## config.mk

```make
export PLATFORM = ihp-sg13g2
export DESIGN_NAME = div_iter
export DESIGN_NICKNAME = d
export VERILOG_FILES = /design/src/rtl/div_iter.sv
export SDC_FILE = /design/constraint.sdc
export NUM_CORES = 1
export LEC_CHECK = 0
export ABC_AREA = 1
export CELL_PAD_IN_SITES_DETAIL_PLACEMENT = 1
export CELL_PAD_IN_SITES_GLOBAL_PLACEMENT = 1
export CORE_MARGIN = 18
export CORE_UTILIZATION = 40
export DETAILED_ROUTE_END_ITERATION = 10
export DONT_BUFFER_PORTS = 1
export GPL_TIMING_DRIVEN = 0
export PLACE_DENSITY_LB_ADDON = 0.1
export SLEW_MARGIN = 20
export SYNTH_ARGS = -nofsm -noshare
export SYNTH_HDL_FRONTEND = slang
export SYNTH_SLANG_ARGS = --single-unit
```

## constraint.sdc

```tcl
create_clock -name clk -period 5.1 [get_ports clk]
set_clock_uncertainty 0.1 [all_clocks]
set_input_delay 0.51 -clock clk [delete_from_list [all_inputs] [get_ports clk]]
set_output_delay 0.51 -clock clk [all_outputs]
set_load 0.02 [all_outputs]
```

## src/rtl/div_iter.sv

```systemverilog
// Iterative radix-2 restoring divider for DIV/DIVU.
// Produces {remainder, quotient} after DW CALC cycles plus one SIGN cycle and
// holds the result in DONE until the pipeline acknowledges it.
//
// Handshake: start is taken only in IDLE, or in DONE while ack is high (the
// result is consumed and a new op is accepted in the same cycle). done is high
// for exactly the cycles spent in DONE; res is stable while done is high.
// cancel overrides everything and returns the FSM to IDLE on the next edge.
module div_iter #(
  parameter int DW        = 32,
  parameter bit ZERO_FAST = 1'b1
) (
  input  logic            clk,
  input  logic            rst,
  input  logic            start,
  input  logic            sgn,
  input  logic [DW-1:0]   opr1,
  input  logic [DW-1:0]   opr2,
  input  logic            cancel,
  input  logic            ack,
  output logic            stall_req,
  output logic            done,
  output logic [2*DW-1:0] res,
  output logic [1:0]      dbg_state
);

  localparam int CW = $clog2(DW);

  typedef enum logic [1:0] {
    S_IDLE = 2'd0,
    S_CALC = 2'd1,
    S_SIGN = 2'd2,
    S_DONE = 2'd3
  } state_t;

  state_t            state_q, state_d;
  logic [CW-1:0]     cnt_q, cnt_d;
  // {partial remainder (DW+1 bits incl. carry), quotient (DW bits)}
  logic [2*DW:0]     work_q, work_d;
  logic [DW-1:0]     dvsr_q, dvsr_d;
  logic [DW-1:0]     dvnd_q, dvnd_d;   // raw dividend, used for divide-by-zero
  logic              qs_q, qs_d;
  logic              rs_q, rs_d;
  logic              zero_q, zero_d;
  logic              done_q, done_d;
  logic [2*DW-1:0]   res_q, res_d;

  logic              accept;
  logic              a_neg, b_neg;
  logic [DW-1:0]     a_abs, b_abs;
  logic [2*DW:0]     shifted;
  logic [DW:0]       rem_try;
  logic [DW-1:0]     q_fin, r_fin;

  // Operand magnitudes and acceptance of a new divide.
  always_comb begin
    a_neg  = sgn & opr1[DW-1];
    b_neg  = sgn & opr2[DW-1];
    a_abs  = a_neg ? (~opr1 + {{(DW-1){1'b0}}, 1'b1}) : opr1;
    b_abs  = b_neg ? (~opr2 + {{(DW-1){1'b0}}, 1'b1}) : opr2;
    accept = start & ~cancel &
             ((state_q == S_IDLE) | ((state_q == S_DONE) & ack));
  end

  // One restoring step and the final sign fix-up.
  always_comb begin
    shifted = {work_q[2*DW-1:0], 1'b0};
    rem_try = shifted[2*DW:DW];
    q_fin   = work_q[DW-1:0];
    r_fin   = work_q[2*DW-1:DW];
  end

  // Next-state and datapath update.
  always_comb begin
    state_d = state_q;
    cnt_d   = cnt_q;
    work_d  = work_q;
    dvsr_d  = dvsr_q;
    dvnd_d  = dvnd_q;
    qs_d    = qs_q;
    rs_d    = rs_q;
    zero_d  = zero_q;
    done_d  = done_q;
    res_d   = res_q;

    if (cancel) begin
      state_d = S_IDLE;
      done_d  = 1'b0;
    end else if (accept) begin
      work_d = {{(DW+1){1'b0}}, a_abs};
      dvsr_d = b_abs;
      dvnd_d = opr1;
      qs_d   = a_neg ^ b_neg;
      rs_d   = a_neg;
      zero_d = (opr2 == '0);
      cnt_d  = '0;
      if ((opr2 == '0) && ZERO_FAST) begin
        // Divide by zero short-cut: all-ones quotient, raw dividend as remainder.
        res_d   = {opr1, {DW{1'b1}}};
        done_d  = 1'b1;
        state_d = S_DONE;
      end else begin
        done_d  = 1'b0;
        state_d = S_CALC;
      end
    end else begin
      case (state_q)
        S_CALC: begin
          if (rem_try >= {1'b0, dvsr_q}) begin
            work_d = {rem_try - {1'b0, dvsr_q}, shifted[DW-1:1], 1'b1};
          end else begin
            work_d = shifted;
          end
          cnt_d = cnt_q + CW'(1);
          if (cnt_q == CW'(DW-1)) begin
            state_d = S_SIGN;
          end
        end
        S_SIGN: begin
          if (zero_q) begin
            res_d = {dvnd_q, {DW{1'b1}}};
          end else begin
            res_d = {(rs_q ? (~r_fin + {{(DW-1){1'b0}}, 1'b1}) : r_fin),
                     (qs_q ? (~q_fin + {{(DW-1){1'b0}}, 1'b1}) : q_fin)};
          end
          done_d  = 1'b1;
          state_d = S_DONE;
        end
        S_DONE: begin
          if (ack) begin
            done_d  = 1'b0;
            state_d = S_IDLE;
          end
        end
        default: begin
          state_d = state_q;
        end
      endcase
    end
  end

  // State and datapath registers, asynchronous reset.
  always_ff @(posedge clk or posedge rst) begin
    if (rst) begin
      state_q <= S_IDLE;
      cnt_q   <= '0;
      work_q  <= '0;
      dvsr_q  <= '0;
      dvnd_q  <= '0;
      qs_q    <= 1'b0;
      rs_q    <= 1'b0;
      zero_q  <= 1'b0;
      done_q  <= 1'b0;
      res_q   <= '0;
    end else begin
      state_q <= state_d;
      cnt_q   <= cnt_d;
      work_q  <= work_d;
      dvsr_q  <= dvsr_d;
      dvnd_q  <= dvnd_d;
      qs_q    <= qs_d;
      rs_q    <= rs_d;
      zero_q  <= zero_d;
      done_q  <= done_d;
      res_q   <= res_d;
    end
  end

  // Outputs: stall is combinational so EX holds in the start cycle itself.
  always_comb begin
    stall_req = ~cancel & (((state_q == S_IDLE) & start) |
                           (state_q == S_CALC) | (state_q == S_SIGN));
    done      = done_q;
    res       = res_q;
    dbg_state = state_q;
  end

endmodule
```

==> run metrics, run 1 <==
fmax 0.245 GHz; Buffers on Ports 0; mean routed wirelength per cell 35.0 um; Cells after Synth 1606; first-pass GRT wire length 90000 um; RD Place Congestion 0.487; Die H 276 um; worst path required time 5.18 ns; hold-fix buffers at CTS 0; Post-CTS Setup Repair Bufs 0; status finished, final reports clean; antenna violations before repair 0; vias in the first global route 11900; Well Taps 0; Worst-Margin Slew 0.497 ns; drt first pass iters 5; post-route clock period utilization 0.799; share of layout cells above drive strength 1 0.0980; die area 76100 um^2; P_leak 1980 nW; Pins Over Slew Limit 0; HPWL Detailed 50800 um; yosys warns 1; Clk Latency, worst-skew pair 0.31 ns; syn_area_per_cell 14.3 um^2; CTS tree done; crit path kind in2reg; WP data arrival 4.15 ns; GRT Resource Usage Total 0.104; RSZ-0062 raised after global routing no; CP Max Fanout 8; CTS root buf buf_8; slowest CP cell buf_1; CP Capture Type flop; min-delay worst type reg2reg; setup TNS 0 ns; #FFs+latches synth 203; TritonCTS buffer count 31; Cell Rows 63; slowest stage delay, CP 0.39 ns; number of remaining DRC errors 0; vias per cell 6.44; via count 11200; Setup Viol. Count Final 0; max-fanout violation count 0; clock sinks 203; Final ANT Viol Nets 0; H-tree depth 2; Ports 138; final WL 61000 um; Initial DRC Count 483; Final Hold Viols 0; sequential-to-total area share from yosys stat 0.432; cell family with most CP delay simple AND/OR/NAND/NOR gates; most used cell, CP nor2_2; post-synth cell types 35; Max-cap violations 0; ant diodes 0; total core area 57000 um^2; Clk pin slew, worst setup/hold paths 0.03 ns; Synth Cell Area 23000 um^2; Mapped Nets 1676; final instance area 25200 um^2; initial cell density of the core 0.403; chip width 276 um; Nets 1814; post_cts resized 0; largest net degree at the start of global routing 9; maximum VDD drop 0.0143 V; GR Overflow Total 0; Max Buffers Root-to-Sink 3; min cycle time layout 4.08 ns; Worst R2R Setup Slack 1.33 ns; CP startpoint kind primary input; CP Buf/Inv Count 10; Area Growth Syn to Fin 9.54%; max_slew headroom 0.802; power per cell area 303 nW/um^2; placed cell areas 23800 um^2
-- cell usage after synthesis --
cell,instances,area [um^2]
dfrbpq_1,203,9940
nand2_1,195,1420
nor2_1,189,1370
o21ai_1,187,1700
a21oi_1,182,1650
inv_1,131,713
nand3_1,70,635
xnor2_1,63,914
buf_1,48,348
a21o_1,32,406
nor2_2,32,348
xor2_1,29,421
nor3_1,28,254
mux2_1,24,435
nand3b_1,23,292
nand2b_1,21,191
nand2_2,20,218
nor2b_1,19,172
inv_2,17,123
buf_8,13,307
a22oi_1,11,119
buf_2,11,99.8
nand2b_2,9,131
a21oi_2,8,116
nor3_2,7,114
inv_4,6,65.3
a221oi_1,5,72.6
buf_4,5,72.6
buf_16,4,181
and3_1,3,38.1
inv_8,3,54.4
nor4_1,3,32.7
and2_1,2,18.1
or2_2,2,21.8
or2_1,1,9.07
-- state kept, by name, indices dropped and copies added, names as in the netlist --
| signal | flops |
|---|---|
| dvsr_q | 32 |
| qs_q | 1 |
| dvnd_q | 32 |
| zero_q | 1 |
| done | 1 |
| rs_q | 1 |
| cnt_q | 5 |
| dbg_state | 2 |
| res | 64 |
| work_q | 64 |
-- report_power, final --
part	internal [mW]	switching, mW	total, mW
clock network	0.893	0.493	1.39
logic	1.03	1.64	2.67
registers	3.11	0.455	3.57
-- layout make-up --
| type | count | area [um^2] |
|---|---|---|
| Clock buffer | 34 | 1430 |
| Sequential cell | 203 | 9940 |
| Timing Repair Buffer | 105 | 762 |
| Fill cell | 4019 | 31800 |
| Inverter | 157 | 956 |
| Multi-Input combinational cell | 1165 | 11100 |
| Buffer | 81 | 1010 |
-- cells by family after synthesis --
family | count (synthesis) | synth area share
mux | 24 | 0.0189
compound gates | 425 | 0.177
flops | 203 | 0.432
simple gates | 624 | 0.229
buf+inv | 238 | 0.0854
xor+xnor | 92 | 0.0580
-- per-layer routing --
| layer | track usage | part of all wire | routed length (um) | up-vias |
|---|---|---|---|---|
| Metal3 | 0.163 | 0.44 | 26600 | 186 |
| Metal5 | 0 | 0.00018 | 11 | - |
| Metal1 | - | - | - | 5740 |
| Metal2 | 0.257 | 0.53 | 32300 | 5301 |
| Metal4 | 0.00586 | 0.035 | 2150 | 6 |
-- worst paths after layout --
kind                       startpoint  cells past startpoint        end
min in group asynchronous         rst                      2    res[35]
max                           opr2[0]                     37    res[34]
min reg2reg                  cnt_q[1]                      2   cnt_q[1]
max in group asynchronous         rst                      5    res[50]
max reg2reg                work_q[32]                     39  work_q[0]
min                          cnt_q[1]                      2   cnt_q[1]
-- through the flow --
stage                     setup WS, ns   util  hold WS, ns  total power [mW]  cells
final                             1.02  0.442        0.185              7.63   1745
after global routing             0.561  0.442        0.189              8.10   1745
after CTS                        0.918  0.442        0.189              7.67   1745
after detailed placement         0.606  0.417        0.182              6.26   1711
after global placement          -0.737  0.403        0.177              6.13   1606
after floorplan                  0.842      -        0.162              5.43   1606
-- cells in the final DEF (no fill, tap or decap), types with 5 or more instances in the layout --
cell / instances
a21oi_2: 8
nand2b_1: 21
nor2_1: 189
nor2b_1: 19
xor2_1: 29
mux2_1: 24
buf_4: 5
buf_16: 33
nand3_1: 70
dfrbpq_1: 203
a21oi_1: 182
nor3_1: 28
inv_1: 131
a221oi_1: 5
nand2_1: 195
nand2_2: 20
buf_1: 153
inv_2: 17
nand3b_1: 23
nor3_2: 7
buf_8: 18
nand2b_2: 9
a21o_1: 32
buf_2: 11
nor2_2: 32
inv_4: 6
xnor2_1: 63
a22oi_1: 11
o21ai_1: 187
-- worst register-to-register path, delay by kind of cell (launching register included) --
family,cells,stage delay [ns]
buffers and inverters,6,0.89
DFF,1,0.25
and+or+nand+nor,31,2.24
AOI/OAI and AO/OA,2,0.19
Power figures use the tool's default switching activity.
==> inputs of run 2 (changes only) <==
- ABC_AREA: 1 -> 0
- clock period: 5.1 -> 3.44 ns (I/O delays scaled with it)
==> run metrics, run 2 <==
Clk Latency, worst-skew pair 0.32 ns; RSZ-0062 raised after global routing no; largest net degree at the start of global routing 9; Worst R2R Setup Slack 0.40 ns; CTS tree done; commonest non-fill, non-tap cell in the layout buf_1; sequential-to-total area share from yosys stat 0.414; share of layout cells above drive strength 1 0.0546; number of remaining DRC errors 0; hold path start opr2[0]; Clk pin slew, worst setup/hold paths 0.03 ns; chip width 281 um; synth top area cells dfrbpq_1 41%, o21ai_1 8.5%, nand2_1 6.3%; Setup Viol. Count Final 0; Reg area 9940 um^2; CP Capture Type flop; Hold Path Stages 1; R2R cell count 18; Routed Metal4 length 1910 um; drt first pass iters 5; H-tree depth 2; via count 11800; Tot Pwr 10.0 mW; WHS 0.0627 ns; HPWL Detailed 52300 um; RD Place Congestion 0.496; post_cts resized 0; area taken by multi-input logic gates 12300 um^2; CP Max Fanout 8; GR Overflow Total 0; Max Buffers Root-to-Sink 3; Pins Over Slew Limit 0; post-synth cell types 34; Well Taps 0; Nets 1863; DR WL Metal3 27400 um; most frequent cells in the layout 231 x buf_1, 225 x o21ai_1, 210 x nand2_1; Cell Rows 64; antenna violations before repair 0; WL Metal2 34200 um; min cycle time layout 3.18 ns; Cells after Synth 1638; Final ANT Viol Nets 0; vias in the first global route 12200; initial cell density of the core 0.406; setup ws final 0.255 ns; first-pass GRT wire length 93700 um; Hold Path End dvsr_q[0]; max_slew headroom 0.829; yosys warns 1; P_leak 2030 nW; min-delay worst type in2reg; Final Hold Viols 0; syn_area_per_cell 14.7 um^2; clock sinks 203; top post-synthesis cells by count 225 x o21ai_1, 210 x nand2_1, 203 x dfrbpq_1; Initial DRC Count 681; max-fanout violation count 0; CP startpoint kind primary input; mean routed wirelength per cell 35.4 um; maximum VDD drop 0.00632 V; final WL 63600 um; fmax 0.314 GHz; Buffers on Ports 0; Worst-Margin Slew 0.429 ns; status finished, final reports clean; post-route clock period utilization 0.926; Area Growth Syn to Fin 9.78%; total core area 59200 um^2; CTS root buf buf_8; Mapped Nets 1708; Worst R2R Start work_q[31]; WP data arrival 3.26 ns; Most used DFF post-synth dfrbpq_1; #FFs+latches synth 203; Synth Cell Area 24000 um^2; crit path kind in2reg; fillers 4128; Ports 138; ant diodes 0; TritonCTS buffer count 31; most frequent cell after synthesis o21ai_1; Max-cap violations 0; vias per cell 6.58; final core occ 0.445; reg-to-reg endpoint work_q[37]; die area 79000 um^2; share of the synthesized area in the top cell type 0.414; power per cell area 379 nW/um^2; cell taking the most area after synthesis dfrbpq_1; Die H 281 um; worst path required time 3.51 ns; dpl ws -0.283 ns; GRT Resource Usage Total 0.103
[run 2: cell count changes after synthesis, sizes merged, moves of 38 or more]
cell	delta
o21ai	+38
buf	+68
a21oi	-109
inv	-71
xor2	+55
nor2	-140
[run 2: cell families after synthesis]
logic type | share of synthesized area
xor+xnor | 0.103
flops | 0.414
buf+inv | 0.0736
mux | 0.0363
simple gates | 0.232
compound gates | 0.142
[run 2: critical path, cell delays in order]
cell	delay (ns)
or4_1	0.23
nor4_2	0.16
nand4_1	0.13
buf_2	0.12
nor4_2	0.13
buf_2	0.14
nand4_1	0.10
buf_2	0.12
nor3_2	0.12
nand2b_2	0.10
nor4_2	0.16
buf_8	0.12
nand3b_1	0.09
buf_4	0.13
and2_1	0.09
buf_4	0.08
buf_8	0.07
buf_1	0.24
buf_16	0.15
buf_1	0.24
nor2_1	0.11
a22oi_1	0.07
[run 2: routing by layer]
metal,vias to the layer above,track usage,share of wire
Metal1,5988,-,-
Metal2,5606,0.261,0.54
Metal3,215,0.160,0.43
Metal4,2,0.00292,0.030
Metal5,-,0,0.00044
[run 2: metrics by stage]
| step | std cells | area (um^2) | setup TNS, ns |
|---|---|---|---|
| 6_report | 1794 | 26400 | 0 |
| 5_1_grt | 1794 | 26400 | 0 |
| 4_1_cts | 1789 | 26300 | 0 |
| 3_5_place_dp | 1754 | 24900 | -6.24 |
| 3_3_place_gp | 1638 | 24000 | 0 |
| 2_1_floorplan | 1638 | 24000 | 0 |
[run 2: timing repair]
item                                    4_1_cts  5_1_grt
hold buffers                                  1        0
endpoints found under the setup margin        0       32
setup buffers                                 0        5
hold endpoints to repair                      1        0
[run 2: area by class of cell]
class | count | share of cell area
clock buffers | 34 | 0.0543
inverters | 86 | 0.0178
multi-input cells | 1200 | 0.467
repair buffers | 122 | 0.0347
plain buffers | 149 | 0.0493
flip-flops and latches | 203 | 0.377
[run 2: where the power goes]
part | internal, mW | switching, mW
registers | 4.29 | 0.573
logic | 1.28 | 1.79
clock network | 1.32 | 0.740
[run 2: how the worst max path moves through the flow]
stage | end | startpoint | depth (start not counted) | slack (ns)
finish | res[17] | opr2[0] | 22 | 0.26
detailed placement | res[3] | opr2[0] | 19 | -0.28
global route | res[17] | opr2[0] | 22 | 0.03
CTS | res[32] | opr2[0] | 18 | 0.06
global placement | dvsr_q[2] | rst | 1 | 0.17
floorplan | work_q[30] | opr1[0] | 16 | 0.90
==> inputs of run 3 (changes only) <==
--- a/config.mk
+++ b/config.mk
@@ -11,7 +11,7 @@
 export CORE_MARGIN = 18
 export CORE_UTILIZATION = 40
+export CTS_BUF_LIST = sg13g2_buf_8
 export DETAILED_ROUTE_END_ITERATION = 10
 export DONT_BUFFER_PORTS = 1
-export GPL_TIMING_DRIVEN = 0
 export PLACE_DENSITY_LB_ADDON = 0.1
 export SLEW_MARGIN = 20
==> constraint.sdc (replaced) <==
create_clock -name clk -period 3.44 [get_ports clk]
set_clock_uncertainty 0.1 [all_clocks]
set_input_delay 0.516 -clock clk [delete_from_list [all_inputs] [get_ports clk]]
set_output_delay 0.516 -clock clk [all_outputs]
set_load 0.02 [all_outputs]
==> run metrics, run 3 (synthesis results as in run 2) <==
worst path required time 3.49 ns; P_leak 2120 nW; GR Overflow Total 0; fmax 0.342 GHz; maximum VDD drop 0.00420 V; chip width 281 um; post-route clock period utilization 0.851; slowest CP cell and2_1; most frequent cells in the layout 225 x o21ai_1, 210 x nand2_1, 203 x dfrbpq_1; Pins Over Slew Limit 0; worst path cell trace or4_1, nor4_2, nand4_1, nor4_2, nand4_1, nor3_2, nand2b_2, nor4_2, nand3b_1, and2_1, buf_1, buf_1, mux2_1; CTS tree done; hold path start dvsr_q[5]; mean routed wirelength per cell 30.7 um; Buffers on Ports 0; reg-to-reg endpoint work_q[32]; Tot Pwr 9.00 mW; setup TNS 0 ns; min-delay worst type reg2reg; Nets 1751; CP Max Fanout 8; min cycle time layout 2.93 ns; Well Taps 0; via count 10900; CP startpoint kind primary input; Worst R2R Start dvsr_q[10]; first-pass GRT wire length 80600 um; Worst R2R Setup Slack 0.60 ns; Hold Path End dvsr_q[5]; clock sinks 203; Area Growth Syn to Fin 2.82%; CP Buf/Inv Count 2; Max-cap violations 0; R2R cell count 14; Cell Rows 64; Die H 281 um; Post-CTS Setup Repair Bufs 0; Initial DRC Count 402; drt first pass iters 5; CTS root buf buf_8; Clk Latency, worst-skew pair 0.28 ns; die area 79000 um^2; most used cell, CP nor4_2; CP Capture Type flop; HPWL Detailed 42100 um; status finished, final reports clean; TritonCTS buffer count 31; vias per cell 6.46; Worst-Margin Slew 0.587 ns; final WL 51700 um; WP data arrival 2.98 ns; slowest stage delay, CP 0.28 ns; post_cts resized 0; RD Place Congestion 0.500; power per cell area 364 nW/um^2; ant diodes 0; max_slew headroom 0.766; crit path kind in2reg; vias in the first global route 11800; Final ANT Viol Nets 0; share of layout cells above drive strength 1 0.0380; commonest non-fill, non-tap cell in the layout o21ai_1; cell family with most CP delay simple AND/OR/NAND/NOR gates; total core area 59200 um^2; initial cell density of the core 0.406; max-fanout violation count 0; hold-fix buffers at CTS 0; Final Hold Viols 0; Setup Viol. Count Final 0; Hold Path Stages 2; GRT Resource Usage Total 0.0848; Max Buffers Root-to-Sink 3; number of remaining DRC errors 0; antenna violations before repair 0; largest net degree at the start of global routing 9; H-tree depth 2; RSZ-0062 raised after global routing no; Clk pin slew, worst setup/hold paths 0.03 ns; Ports 138
## run 3: cell types whose count changed in the layout (fill, tap and decap cells not counted), sizes merged
cell	before	now
inv	86	90
buf	304	192
dlygate4sd3	1	0
## run 3: where the power goes
group	switching, mW	internal, mW
combinational	1.50	1.16
sequential	0.726	4.29
clock	0.613	0.710
## run 3: layout make-up
type                    instances  area, um^2
flip-flops and latches        203        9940
clock inverters                 4        23.6
repair buffers                159        1170
inverters                      86         470
fillers                      4163       34500
clock buffers                  33         778
multi-input cells            1200       12300
## run 3: how the worst max path moves through the flow
stage,start,to,slack [ns],depth (start not counted)
6_report,opr2[0],res[63],0.51,13
3_3_place_gp,opr2[0],res[63],0.24,13
2_1_floorplan,opr1[0],work_q[30],0.72,16
3_5_place_dp,opr2[0],res[63],0.16,13
5_1_grt,opr2[0],res[63],0.23,13
4_1_cts,opr2[0],res[63],0.45,13
## run 3: worst reg2reg max path, delay by kind of cell (launching register included)
kind | cells | stage delay [ns]
DFF | 1 | 0.22
AOI/OAI and AO/OA | 7 | 1.08
buffers and inverters | 2 | 0.39
and+or+nand+nor | 4 | 0.79
xor gates and xnor gates | 1 | 0.13
## run 3: metrics by stage
| stage | setup WS, ns | hold WS, ns | instances | instance area (um^2) | util |
|---|---|---|---|---|---|
| 3_5_place_dp | 0.157 | 0.184 | 1648 | 23900 | 0.404 |
| 5_1_grt | 0.232 | 0.205 | 1685 | 24700 | 0.417 |
| 6_report | 0.512 | 0.191 | 1685 | 24700 | 0.417 |
| 2_1_floorplan | 0.723 | 0.162 | 1638 | 24000 | - |
| 3_3_place_gp | 0.240 | 0.180 | 1648 | 23900 | 0.404 |
| 4_1_cts | 0.450 | 0.193 | 1685 | 24700 | 0.417 |
## run 3: routing by layer
layer / wire length, um / GRT usage / vias to the layer above
Metal2: 27200 / 0.203 / 5058
Metal5: 0 / 0 / -
Metal1: - / - / 5754
Metal3: 23700 / 0.140 / 75
Metal4: 885 / 0.00271 / 0
